`src/rtl/pipe_ctrl.sv`:
```
// rtl/pipe_ctrl.sv - pipeline stall/flush sequencer with multi-cycle EX and fetch-discard contexts
module pipe_ctrl #(
  parameter int CNT_W  = 6,
  parameter int PERF_W = 32
) (
  input  logic              clk,
  input  logic              resetn,
  input  logic              ld_use,
  input  logic              redirect,
  input  logic              fetch_wait,
  input  logic              mem_wait,
  input  logic              mc_req,
  input  logic [CNT_W-1:0]  mc_lat,
  output logic              stall_f,
  output logic              stall_d,
  output logic              stall_e,
  output logic              stall_m,
  output logic              flush_d,
  output logic              flush_e,
  output logic              flush_m,
  output logic              flush_w,
  output logic              mc_busy,
  output logic [PERF_W-1:0] stall_cycles
);

  typedef enum logic [1:0] {
    RUN     = 2'd0,
    MULTI   = 2'd1,
    DISCARD = 2'd2
  } stateT;

  stateT             state;
  stateT             nextState;
  logic [CNT_W-1:0]  cnt;
  logic [CNT_W-1:0]  nextCnt;
  logic [PERF_W-1:0] perfCnt;

  // State and countdown register; mem_wait freezing is handled in the next-state logic
  always_ff @(posedge clk or negedge resetn) begin
    if (!resetn) begin
      state <= RUN;
      cnt   <= '0;
    end else begin
      state <= nextState;
      cnt   <= nextCnt;
    end
  end

  // Stall-cycle counter, wraps naturally at its width
  always_ff @(posedge clk or negedge resetn) begin
    if (!resetn) begin
      perfCnt <= '0;
    end else if (stall_f) begin
      perfCnt <= perfCnt + PERF_W'(1);
    end
  end

  // Priority resolution of hazard requests into stall/flush controls and next state
  always_comb begin
    stall_f   = 1'b0;
    stall_d   = 1'b0;
    stall_e   = 1'b0;
    stall_m   = 1'b0;
    flush_d   = 1'b0;
    flush_e   = 1'b0;
    flush_m   = 1'b0;
    flush_w   = 1'b0;
    nextState = state;
    nextCnt   = cnt;
    if (!resetn) begin
      // Outputs must drop the same instant reset asserts, independent of the clock
      nextState = RUN;
      nextCnt   = '0;
    end else if (mem_wait) begin
      // Whole pipeline frozen; W gets a bubble so the stalled M result is not retired twice
      stall_f = 1'b1;
      stall_d = 1'b1;
      stall_e = 1'b1;
      stall_m = 1'b1;
      flush_w = 1'b1;
    end else if (state == MULTI && cnt != '0) begin
      stall_f = 1'b1;
      stall_d = 1'b1;
      stall_e = 1'b1;
      flush_m = 1'b1;
      nextCnt = cnt - CNT_W'(1);
    end else if (state == MULTI) begin
      // Last E cycle of the op: E advances, only fetch may still be waiting
      if (fetch_wait) begin
        stall_f = 1'b1;
        flush_d = 1'b1;
      end
      nextState = RUN;
    end else if (state == RUN && mc_req && mc_lat >= CNT_W'(2)) begin
      // First E cycle counts toward the latency, and the release cycle is the last one
      stall_f   = 1'b1;
      stall_d   = 1'b1;
      stall_e   = 1'b1;
      flush_m   = 1'b1;
      nextCnt   = mc_lat - CNT_W'(2);
      nextState = MULTI;
    end else if (redirect) begin
      flush_d   = 1'b1;
      flush_e   = 1'b1;
      nextState = fetch_wait ? DISCARD : RUN;
    end else if (state == DISCARD) begin
      // Hold fetch until the stale response arrives, then drop it as a bubble in D
      stall_f = 1'b1;
      flush_d = 1'b1;
      if (!fetch_wait) begin
        nextState = RUN;
      end
    end else if (ld_use) begin
      stall_f = 1'b1;
      stall_d = 1'b1;
      flush_e = 1'b1;
    end else if (fetch_wait) begin
      stall_f = 1'b1;
      flush_d = 1'b1;
    end
  end

  assign mc_busy      = resetn && (state == MULTI);
  assign stall_cycles = perfCnt;

endmodule

```
`config.mk`:
```
export PLATFORM = asap7
export DESIGN_NAME = pipe_ctrl
export DESIGN_NICKNAME = d
export VERILOG_FILES = /design/src/rtl/pipe_ctrl.sv
export SDC_FILE = /design/constraint.sdc
export NUM_CORES = 1
export LEC_CHECK = 0
export ABC_AREA = 1
export BUFFER_PORTS_ARGS = -buffer_cell BUFx4_ASAP7_75t_R
export CORE_MARGIN = 1.2
export CORE_UTILIZATION = 63
export CORNER = WC
export DETAILED_ROUTE_END_ITERATION = 7
export HOLD_SLACK_MARGIN = 3.0
export PLACE_DENSITY = 0.88
export SKIP_CTS_REPAIR_TIMING = 1
export SLEW_MARGIN = 20
export SYNTH_ARGS = -nofsm -noshare
export SYNTH_HDL_FRONTEND = slang
export SYNTH_SLANG_ARGS = --single-unit
```
`constraint.sdc`:
```
# times in ps, capacitances in fF
create_clock -name clk -period 1050 [get_ports clk]
set_input_delay 105 -clock clk [delete_from_list [all_inputs] [get_ports clk]]
set_output_delay 105 -clock clk [all_outputs]
set_load 0.5 [all_outputs]
```
==> results.md, run 1 <==
* Fin util at 0.7764
* Netlist cell types at 30
* Sequential area share after synthesis at 0.3134
* DRT iter0 DRCs at 44
* Hold Slack at 47.72 ps
* Via count at 3,361
* Critical path required time at 945 ps
* Leak at 0.6270 uW
* H-tree Lvls at 2
* RSZ-0062 raised after global routing: false
* Area growth, synth to finish at 16.79%
* Post-route setup TNS at 0 ps
* Crit end category: primary output
* Fmax at 1.591 GHz
* Drt total wl at 836 um
* Xor-xnor portion of the synthesized cell area at 0.07294
* Fin area at 56.50 um2
* Final setup margin at 421.6 ps
* Number of global-route vias before repair at 3,178
* CTS Buf Count at 5
* Worst Path Max Fanout at 10
* Status: completed
* Remaining DRCs at 0
* PortBufs at 53
* Period utilisation layout at 0.5985
* Synthesis-stage register bit count at 40
* Routed len/inst at 1.568 um
* Ys Warns at 1
* Fin crit period at 628.4 ps
* Clock root cell: BUFx2
* Adder-cell share of the synthesized area at 0
* Worst vdd ir at 832.4 uV
* Compound-Gate Fraction of Synth Area at 0.1567
* Worst Path Arrival at 523 ps
* Clk_skew at 7.596 ps
* GRT Total Usage at 0.08627
* NumNets Final at 483
* Placed Area at 55.81 um2
* First-pass GRT wire length at 1428 um
* Share of cells above drive strength 1 at 0.2675
* M4 Wirelength at 89 um
* Pre-CTS WS at 384.3 ps
* Routability congestion estimate at 0.5716
* Clock Sink Count at 40
* Relative slew margins at 0.3862
* Drt pass-1 iters at 2
* Power Dens Cells at 2957 mW/mm2
* Setup Viol. Count Final at 0
* Initial Utilization at 0.6648
* Routed Antenna Nets at 0
* Slew Viols, Final at 0
* Most frequent cells in the layout: 58 x INVx1, 58 x NAND2x1, 54 x NOR2x1
* Worst Setup Start Kind: flip-flop
* CTS tree: done
* Largest family of logic cells by synthesized area: simple AND/OR/NAND/NOR gates
* Core Footprint at 72.77 um2
* N_diodes at 0
* Mapped cell area at 48.38 um2
* WS Path Type: flip-flop to primary output
* Syn avg cell area at 0.1266 um2
* Filler instances at 394
* Fin. Hold Viols at 0
* DRT M2 WL at 314 um
* M3 wire len at 409 um
* Worst Hold Class: input pin to async pin
* Pin count of the biggest net entering global routing at 52
* Die X-Extent at 11.16 um
* Die area at 124.6 um2
* Dpl hpwl at 686.1 um
* Total congestion overflow at 0
* Ports at 54
* Clk slew on worst S/H paths at 55 ps
* Die H at 11.16 um
* Row cnt at 31
* Clk Latency, worst-skew pair at 78 ps
* Maxcap violations at 0
* Max clock buf depth at 2
* Vias/cell at 6.306
* Cells after Synth at 382
* Worst Tran Pin Value at 196.4 ps
* Post-synthesis simple-gate area fraction at 0.3647
==> worst max-delay path: stages, from the launching register on <==
cell and delay [ps]:
DFFASRHQNx1 138, NAND3x1 36, AOI21x1 59, NOR3x1 42, OAI21x1 89, BUFx4 76
==> final timing paths <==
kind	start	endpoint	slack (ps)	cells past startpoint
max in group asynchronous	resetn	stall_cycles[25]	940	1
setup / recovery	state[1]	stall_f	422	5
hold / removal	resetn	cnt[0]	48	1
setup reg to reg	state[0]	stall_cycles[30]	432	9
min in group clk	mc_lat[0]	cnt[0]	87	4
hold reg to reg	stall_cycles[1]	stall_cycles[1]	92	1
==> cell type report <==
cell class                      instances  area, um2  share of cell area
Sequential cell                        40      15.16              0.2684
Tie cell                               40      1.750             0.03097
Inverter                               62      2.785             0.04929
Clock buffer                            8     0.6853             0.01213
Multi-Input combinational cell        266      28.75              0.5089
Tap cell                               62      1.808             0.03200
Timing Repair Buffer                   55      5.555             0.09832
==> layer usage <==
| layer | share of wire | track usage |
|---|---|---|
| M7 | 0 | 0 |
| M6 | 0 | 0 |
| M5 | 0.026 | 0.01939 |
| M4 | 0.11 | 0.03488 |
| M3 | 0.49 | 0.1740 |
| M2 | 0.38 | 0.1912 |
==> synthesized netlist by cell type <==
library cell	instances	area, um2
INVx1	58	2.537
INVx2	3	0.1750
BUFx2	4	0.2916
NAND2x1	58	5.074
OA211x2	2	0.2333
OR2x2	1	0.08748
INVx3	1	0.07290
AOI22x1	1	0.1458
NOR2x1	54	4.724
BUFx4f	1	0.1166
BUFx3	3	0.2624
TIEHIx1	1	0.04374
AND2x4	1	0.1458
AOI21x1	13	1.516
AND4x1	6	0.6124
BUFx6f	3	0.4374
NAND3x1	17	2.726
XNOR2x2	1	0.1604
OA21x2	10	1.021
NOR2x2	3	0.4374
AND3x1	8	0.6998
AND2x2	17	1.487
DFFASRHQNx1	40	15.16
AO21x1	8	0.6998
OAI21x1	34	3.966
OR3x1	1	0.08748
XOR2x2	21	3.368
NAND2x2	3	0.4374
NOR3x1	7	1.123
BUFx12f	2	0.5249
==> cells by family after synthesis <==
logic type,Yosys count
compound gates,68
xor+xnor,22
buf+inv,75
flops,40
other cells,1
simple gates,176
==> stage by stage <==
stage / power [uW] / cells
final: 167.0 / 533
after global routing: 174.7 / 533
after CTS: 168.3 / 533
after detailed placement: 150.0 / 525
after global placement: 148.5 / 525
after floorplan: 123.6 / 421
==> state kept, by name, indices dropped and copies added (netlist names) <==
signal        flops
stall_cycles     32
state             2
cnt               6
==> power by group <==
part / switching [uW] / internal (uW) / leakage [uW] / total [uW]
combinational: 40.2 / 44.6 / 0.533 / 85.4
sequential: 16.8 / 46.0 / 0.0842 / 63.0
clock: 11.0 / 7.75 / 0.00990 / 18.7
No activity file was read; power rests on OpenSTA's default activity.
==> run 2: changes to the inputs <==
--- a/config.mk
+++ b/config.mk
@@ -8,11 +8,11 @@
 export ABC_AREA = 1
 export BUFFER_PORTS_ARGS = -buffer_cell BUFx4_ASAP7_75t_R
 export CORE_MARGIN = 1.2
-export CORE_UTILIZATION = 63
+export CORE_UTILIZATION = 53
 export CORNER = WC
 export DETAILED_ROUTE_END_ITERATION = 7
 export HOLD_SLACK_MARGIN = 3.0
-export PLACE_DENSITY = 0.88
+export PLACE_DENSITY = 0.79
 export SKIP_CTS_REPAIR_TIMING = 1
 export SLEW_MARGIN = 20
 export SYNTH_ARGS = -nofsm -noshare
==> constraint.sdc (replaced) <==
# times in ps, capacitances in fF
create_clock -name clk -period 525 [get_ports clk]
set_input_delay 52.5 -clock clk [delete_from_list [all_inputs] [get_ports clk]]
set_output_delay 52.5 -clock clk [all_outputs]
set_load 0.5 [all_outputs]
==> run 2 against run 1 <==
Compared with the run above:
- setup slack worse by 400 ps
- worst hold slack worse by 20 ps
- final area up 4.4%
- largest cell class unchanged
==> results.md, run 2 (synthesis gave the netlist of run 1 again) <==
* Crit-path cells: BUFx2 > NOR2x2 > AOI21x1 > OA21x2 > OA211x2 > BUFx4 (was NAND3x1 > AOI21x1 > NOR3x1 > OAI21x1 > BUFx4)
* Worst Setup Start Kind: flip-flop (unchanged)
* Reg2Reg Setup Slack at 48 ps (was 432 ps)
* Core Footprint at 87.25 um2 (was 72.77 um2)
* Slew Viols, Final at 0 (unchanged)
* Worst Path Arrival at 452 ps (was 523 ps)
* RR Startpoint: state[0] (unchanged)
* Drt pass-1 iters at 4 (was 2)
* Max FFs per register at 32 (unchanged)
* Fmax at 1.981 GHz
* Clk slew on worst S/H paths at 60 ps (was 55 ps)
* R2r worst-path depth at 8 (was 9)
* N_diodes at 0 (unchanged)
* PortBufs at 53 (unchanged)
* Clk Latency, worst-skew pair at 82 ps (was 78 ps)
* Most frequent cells in the layout: 58 x INVx1, 57 x NAND2x1, 54 x BUFx4 (was 58 x INVx1, 58 x NAND2x1, 54 x NOR2x1)
* Worst vdd ir at 2121 uV (was 832.4 uV)
* Power Dens Cells at 5919 mW/mm2 (was 2957 mW/mm2)
* Leak at 0.6664 uW (was 0.6270 uW)
* Vias/cell at 6.064 (was 6.306)
* M4 Wirelength at 102 um (was 89 um)
* Die H at 11.95 um (was 11.16 um)
* DRT M2 WL at 362 um (was 314 um)
* Commonest non-fill, non-tap cell in the layout: INVx1
* Number of global-route vias before repair at 3,172 (was 3,178)
* Fin area at 59.01 um2 (was 56.50 um2)
* Clk_skew at 8.280 ps (was 7.596 ps)
* Clock Sink Count at 40 (unchanged)
* Worst hold endpoint: cnt[0]
* Worst reg2reg path endpoint: stall_cycles[23] (was stall_cycles[30])
* WS Path Type: flip-flop to primary output (unchanged)
* Row cnt at 34 (was 31)
* Tot Pwr at 349.2 uW (was 167.0 uW)
* Remaining DRCs at 0 (unchanged)
* Hold Slack at 27.60 ps (was 47.72 ps)
* Initial Utilization at 0.5545 (was 0.6648)
* Relative slew margins at 0.2922 (was 0.3862)
* CP max stage cell: DFFASRHQNx1 (unchanged)
* Min-Delay Startpoint: mc_lat[0]
* Fin crit period at 504.8 ps
* Ports at 54 (unchanged)
* Routability congestion estimate at 0.5736 (was 0.5716)
* Period utilisation layout at 0.9615
* Maxcap violations at 0 (unchanged)
* Setup Viol. Count Final at 0 (unchanged)
* DRT iter0 DRCs at 74 (was 44)
* Worst Hold Depth at 4
* RSZ-0062 raised after global routing: false (unchanged)
* Max clock buf depth at 2 (unchanged)
* Share of cells above drive strength 1 at 0.3091 (was 0.2675)
* Die area at 142.9 um2 (was 124.6 um2)
* Fin. Hold Viols at 0 (unchanged)
* Worst Hold Class: input pin to flip-flop (was input pin to async pin)
* M3 wire len at 427 um (was 409 um)
* Clock root cell: BUFx2 (unchanged)
* Worst Tran Pin Value at 226.5 ps (was 196.4 ps)
* Critical Path Max Stage Delay at 124 ps (was 138 ps)
* Fin util at 0.6763 (was 0.7764)
* H-tree Lvls at 2 (unchanged)
* Pin count of the biggest net entering global routing at 34 (was 52)
* Routed Antenna Nets at 0 (unchanged)
* CTS tree: done (unchanged)
* CTS Buf Count at 5 (unchanged)
* First-pass GRT wire length at 1494 um (was 1428 um)
* Worst Path Max Fanout at 7 (was 10)
* Placed Area at 56.38 um2 (was 55.81 um2)
* Crit end category: primary output (unchanged)
* GRT Total Usage at 0.08055 (was 0.08627)
* Die X-Extent at 11.95 um (was 11.16 um)
* Drt total wl at 925 um (was 836 um)
* Critical path required time at 473 ps (was 945 ps)
* Dpl hpwl at 733 um (was 686.1 um)
* Routed len/inst at 1.643 um (was 1.568 um)
* Via count at 3,414 (was 3,361)
* Total congestion overflow at 0 (unchanged)
* Area growth, synth to finish at 21.97% (was 16.79%)
* Status: completed (unchanged)
* NumNets Final at 507 (was 483)
run 2: worst max-delay path by stage:
| stage | depth (start not counted) | slack (ps) | start | to |
|---|---|---|---|---|
| finish | 6 | 20 | state[0] | flush_d |
| global route | 7 | 1 | cnt[1] | flush_m |
| detailed placement | 9 | 47 | state[0] | stall_cycles[20] |
| CTS | 7 | -43 | cnt[1] | flush_m |
| global placement | 9 | 54 | cnt[1] | cnt[1] |
| floorplan | 9 | 84 | state[0] | stall_cycles[30] |
run 2: per-stage QoR:
stage / cells / setup WS (ps) / setup TNS (ps)
final: 563 / 20.22 / 0
after global routing: 563 / 1.355 / 0
after CTS: 543 / -42.96 / -86.20
after detailed placement: 535 / 47.21 / 0
after global placement: 535 / 54.37 / 0
after floorplan: 421 / 83.99 / 0
run 2: cell type report:
| cell class | count | area, um2 |
|---|---|---|
| Multi-Input combinational cell | 266 | 29.00 |
| Tie cell | 40 | 1.750 |
| Tap cell | 68 | 1.983 |
| Inverter | 62 | 2.785 |
| Clock buffer | 7 | 0.7144 |
| Fill cell | 492 | 28.24 |
| Sequential cell | 40 | 15.16 |
| Clock inverter | 1 | 0.07290 |
| Timing Repair Buffer | 79 | 7.538 |
run 2: per-layer routing:
metal	part of all wire	track usage	vias up
M1	-	-	1368
M2	0.39	0.1903	1813
M3	0.46	0.1569	204
M4	0.11	0.02604	29
M5	0.034	0.02039	0
M6	0	0	0
M7	0	0	-
run 2: where the power goes:
group | internal [uW] | switching (uW)
Clock | 18.3 | 24.2
Sequential | 92.1 | 31.7
Combinational | 96.2 | 86.1
Total | 207 | 142
run 2: critical path: cells and delay by family, from the launching register on:
kind                   cells  cell delay (ps)
AO/OA/AOI/OAI              3              120
buffers and inverters      2               89
flip-flops                 1              124
AND/OR/NAND/NOR            1               37
==> run 3: changes to the inputs <==
--- a/config.mk
+++ b/config.mk
@@ -8,11 +8,10 @@
 export ABC_AREA = 1
 export BUFFER_PORTS_ARGS = -buffer_cell BUFx4_ASAP7_75t_R
 export CORE_MARGIN = 1.2
-export CORE_UTILIZATION = 53
+export CORE_UTILIZATION = 30
 export CORNER = WC
 export DETAILED_ROUTE_END_ITERATION = 7
 export HOLD_SLACK_MARGIN = 3.0
-export PLACE_DENSITY = 0.79
 export SKIP_CTS_REPAIR_TIMING = 1
 export SLEW_MARGIN = 20
 export SYNTH_ARGS = -nofsm -noshare
==> run 3 against run 2 <==
Compared with the run above:
- count of clock-buffer cells in the layout rose by 1
- worst hold slack improved by 6.7 ps
- clock power rose by 6.1%
- final area rose by 1.7%
- via count rose by 0.32%
- largest cell class unchanged
- global-route usage fell by 2.7 points
==> results.md, run 3 (synthesis gave the netlist of run 1 again) <==
* Status: completed (unchanged)
* Post-route setup TNS at 0 ps (unchanged)
* Worst Path Arrival at 454 ps (was 452 ps)
* Reg2Reg Setup Slack at 56 ps (was 48 ps)
* H-tree Lvls at 2 (unchanged)
* Core Footprint at 156.9 um2 (was 87.25 um2)
* Max clock buf depth at 2 (unchanged)
* Crit end category: primary output (unchanged)
* Min-Delay Startpoint: mc_lat[0] (unchanged)
* Worst hold endpoint: cnt[0] (unchanged)
* PortBufs at 53 (unchanged)
* Worst reg2reg path endpoint: stall_cycles[15] (was stall_cycles[23])
* Via count at 3,425 (was 3,414)
* Worst Setup Start Kind: flip-flop (unchanged)
* Fin. Hold Viols at 0 (unchanged)
* Setup Viol. Count Final at 0 (unchanged)
* Clk Latency, worst-skew pair at 83 ps (was 82 ps)
* Most frequent cells in the layout: 59 x BUFx4, 58 x INVx1, 57 x NAND2x1 (was 58 x INVx1, 57 x NAND2x1, 54 x BUFx4)
* Routed len/inst at 1.701 um (was 1.643 um)
* Routability congestion estimate at 0.5244 (was 0.5736)
* Period utilisation layout at 0.9646 (was 0.9615)
* GRT Total Usage at 0.05322 (was 0.08055)
* Initial Utilization at 0.3082 (was 0.5545)
* Fmax at 1.975 GHz (was 1.981 GHz)
* Pin count of the biggest net entering global routing at 37 (was 34)
* Dpl hpwl at 770.4 um (was 733 um)
* Vias/cell at 5.815 (was 6.064)
* Relative slew margins at 0.4659 (was 0.2922)
* Total congestion overflow at 0 (unchanged)
* Drt pass-1 iters at 5 (was 4)
* N_diodes at 0 (unchanged)
* Area growth, synth to finish at 24.08% (was 21.97%)
* Slew Viols, Final at 0 (unchanged)
* M4 Wirelength at 63 um (was 102 um)
* CTS tree: done (unchanged)
* Share of cells above drive strength 1 at 0.3119 (was 0.3091)
* Fin crit period at 506.4 ps (was 504.8 ps)
* Remaining DRCs at 0 (unchanged)
* Worst vdd ir at 1133 uV (was 2121 uV)
* Clk slew on worst S/H paths at 35 ps (was 60 ps)
* WS Path Type: flip-flop to primary output (unchanged)
* Row cnt at 46 (was 34)
* Power Dens Cells at 5893 mW/mm2 (was 5919 mW/mm2)
* Die X-Extent at 15.10 um (was 11.95 um)
* Die H at 15.10 um (was 11.95 um)
* Worst Tran Pin Value at 170.9 ps (was 226.5 ps)
* First-pass GRT wire length at 1561 um (was 1494 um)
* Worst Hold Class: input pin to flip-flop (unchanged)
* Placed Area at 57.30 um2 (was 56.38 um2)
* Leak at 0.6710 uW (was 0.6664 uW)
* NumNets Final at 509 (was 507)
* DRT iter0 DRCs at 66 (was 74)
* R2r worst-path depth at 8 (unchanged)
* Routed Antenna Nets at 0 (unchanged)
* Worst Hold Depth at 4 (unchanged)
* M3 wire len at 482 um (was 427 um)
* DRT M2 WL at 432 um (was 362 um)
* RR Startpoint: cnt[3] (was state[0])
* Maxcap violations at 0 (unchanged)
* Drt total wl at 1002 um (was 925 um)
* Max FFs per register at 32 (unchanged)
* Fin area at 60.03 um2 (was 59.01 um2)
* Ports at 54 (unchanged)
* Clk_skew at 5.116 ps (was 8.280 ps)
* Clock root cell: BUFx4 (was BUFx2)
* Commonest non-fill, non-tap cell in the layout: BUFx4 (was INVx1)
* Number of global-route vias before repair at 3,136 (was 3,172)
* Critical path required time at 473 ps (about the same)
* CTS Buf Count at 5 (unchanged)
* Die area at 228.0 um2 (was 142.9 um2)
* Worst Path Max Fanout at 9 (was 7)
* Clock Sink Count at 40 (unchanged)
-- run 3: cell count changes in the layout (fill, tap and decap cells not counted) --
| cell | previous run | this run |
|---|---|---|
| BUFx6f | 0 | 2 |
| BUFx8 | 2 | 1 |
| BUFx3 | 2 | 1 |
| INVx3 | 2 | 1 |
| BUFx2 | 26 | 24 |
| BUFx4 | 54 | 59 |
-- run 3: layer usage --
metal | track usage | part of all wire | vias up
M2 | 0.1233 | 0.43 | 1918
M6 | 0 | 0 | 0
M4 | 0.01864 | 0.063 | 28
M7 | 0 | 0 | -
M3 | 0.1024 | 0.48 | 107
M5 | 0.01529 | 0.024 | 0
M1 | - | - | 1372
-- run 3: stage by stage --
| stage | instances | hold WS (ps) | worst slack, ps | power, uW | utilization |
|---|---|---|---|---|---|
| after floorplan | 421 | 24.25 | 83.99 | 246.7 | - |
| after global placement | 561 | 68.56 | 51.14 | 302.4 | 0.3651 |
| after detailed placement | 561 | 68.76 | 49.80 | 303.6 | 0.3651 |
| after CTS | 569 | -28.32 | -44.10 | 349.4 | 0.3704 |
| after global routing | 589 | 29.21 | -3.794 | 372.3 | 0.3825 |
| final | 589 | 34.33 | 18.57 | 353.7 | 0.3825 |
-- run 3: where the power goes --
group          internal, uW  switching, uW
clock network          21.4           23.8
logic                  97.4           85.1
registers              92.3           33.1
-- run 3: final cells by class --
| cell class | count | area (um2) |
|---|---|---|
| well taps | 92 | 2.683 |
| repair buffers | 81 | 7.815 |
| multi-input cells | 266 | 29.00 |
| fillers | 850 | 96.91 |
| inverters | 62 | 2.785 |
| clock buffers | 8 | 0.8311 |
| tie cells | 40 | 1.750 |
| flip-flops and latches | 40 | 15.16 |
-- run 3: worst max-delay path by stage --
stage | from | to | slack [ps] | cells after the start
2_1_floorplan | state[0] | stall_cycles[30] | 84 | 9
3_3_place_gp | cnt[1] | cnt[1] | 51 | 9
3_5_place_dp | cnt[1] | cnt[1] | 50 | 9
4_1_cts | cnt[1] | flush_m | -44 | 7
5_1_grt | cnt[3] | stall_e | -4 | 7
6_report | cnt[3] | stall_f | 19 | 7
-- run 3: worst max-delay path: stages (launching register included) --
cell and delay, ps:
DFFASRHQNx1 118, NAND2x1 44, NOR2x2 30, NAND3x2 36, AOI21x1 40, OAI21x1 25, BUFx10 40, BUFx4 34
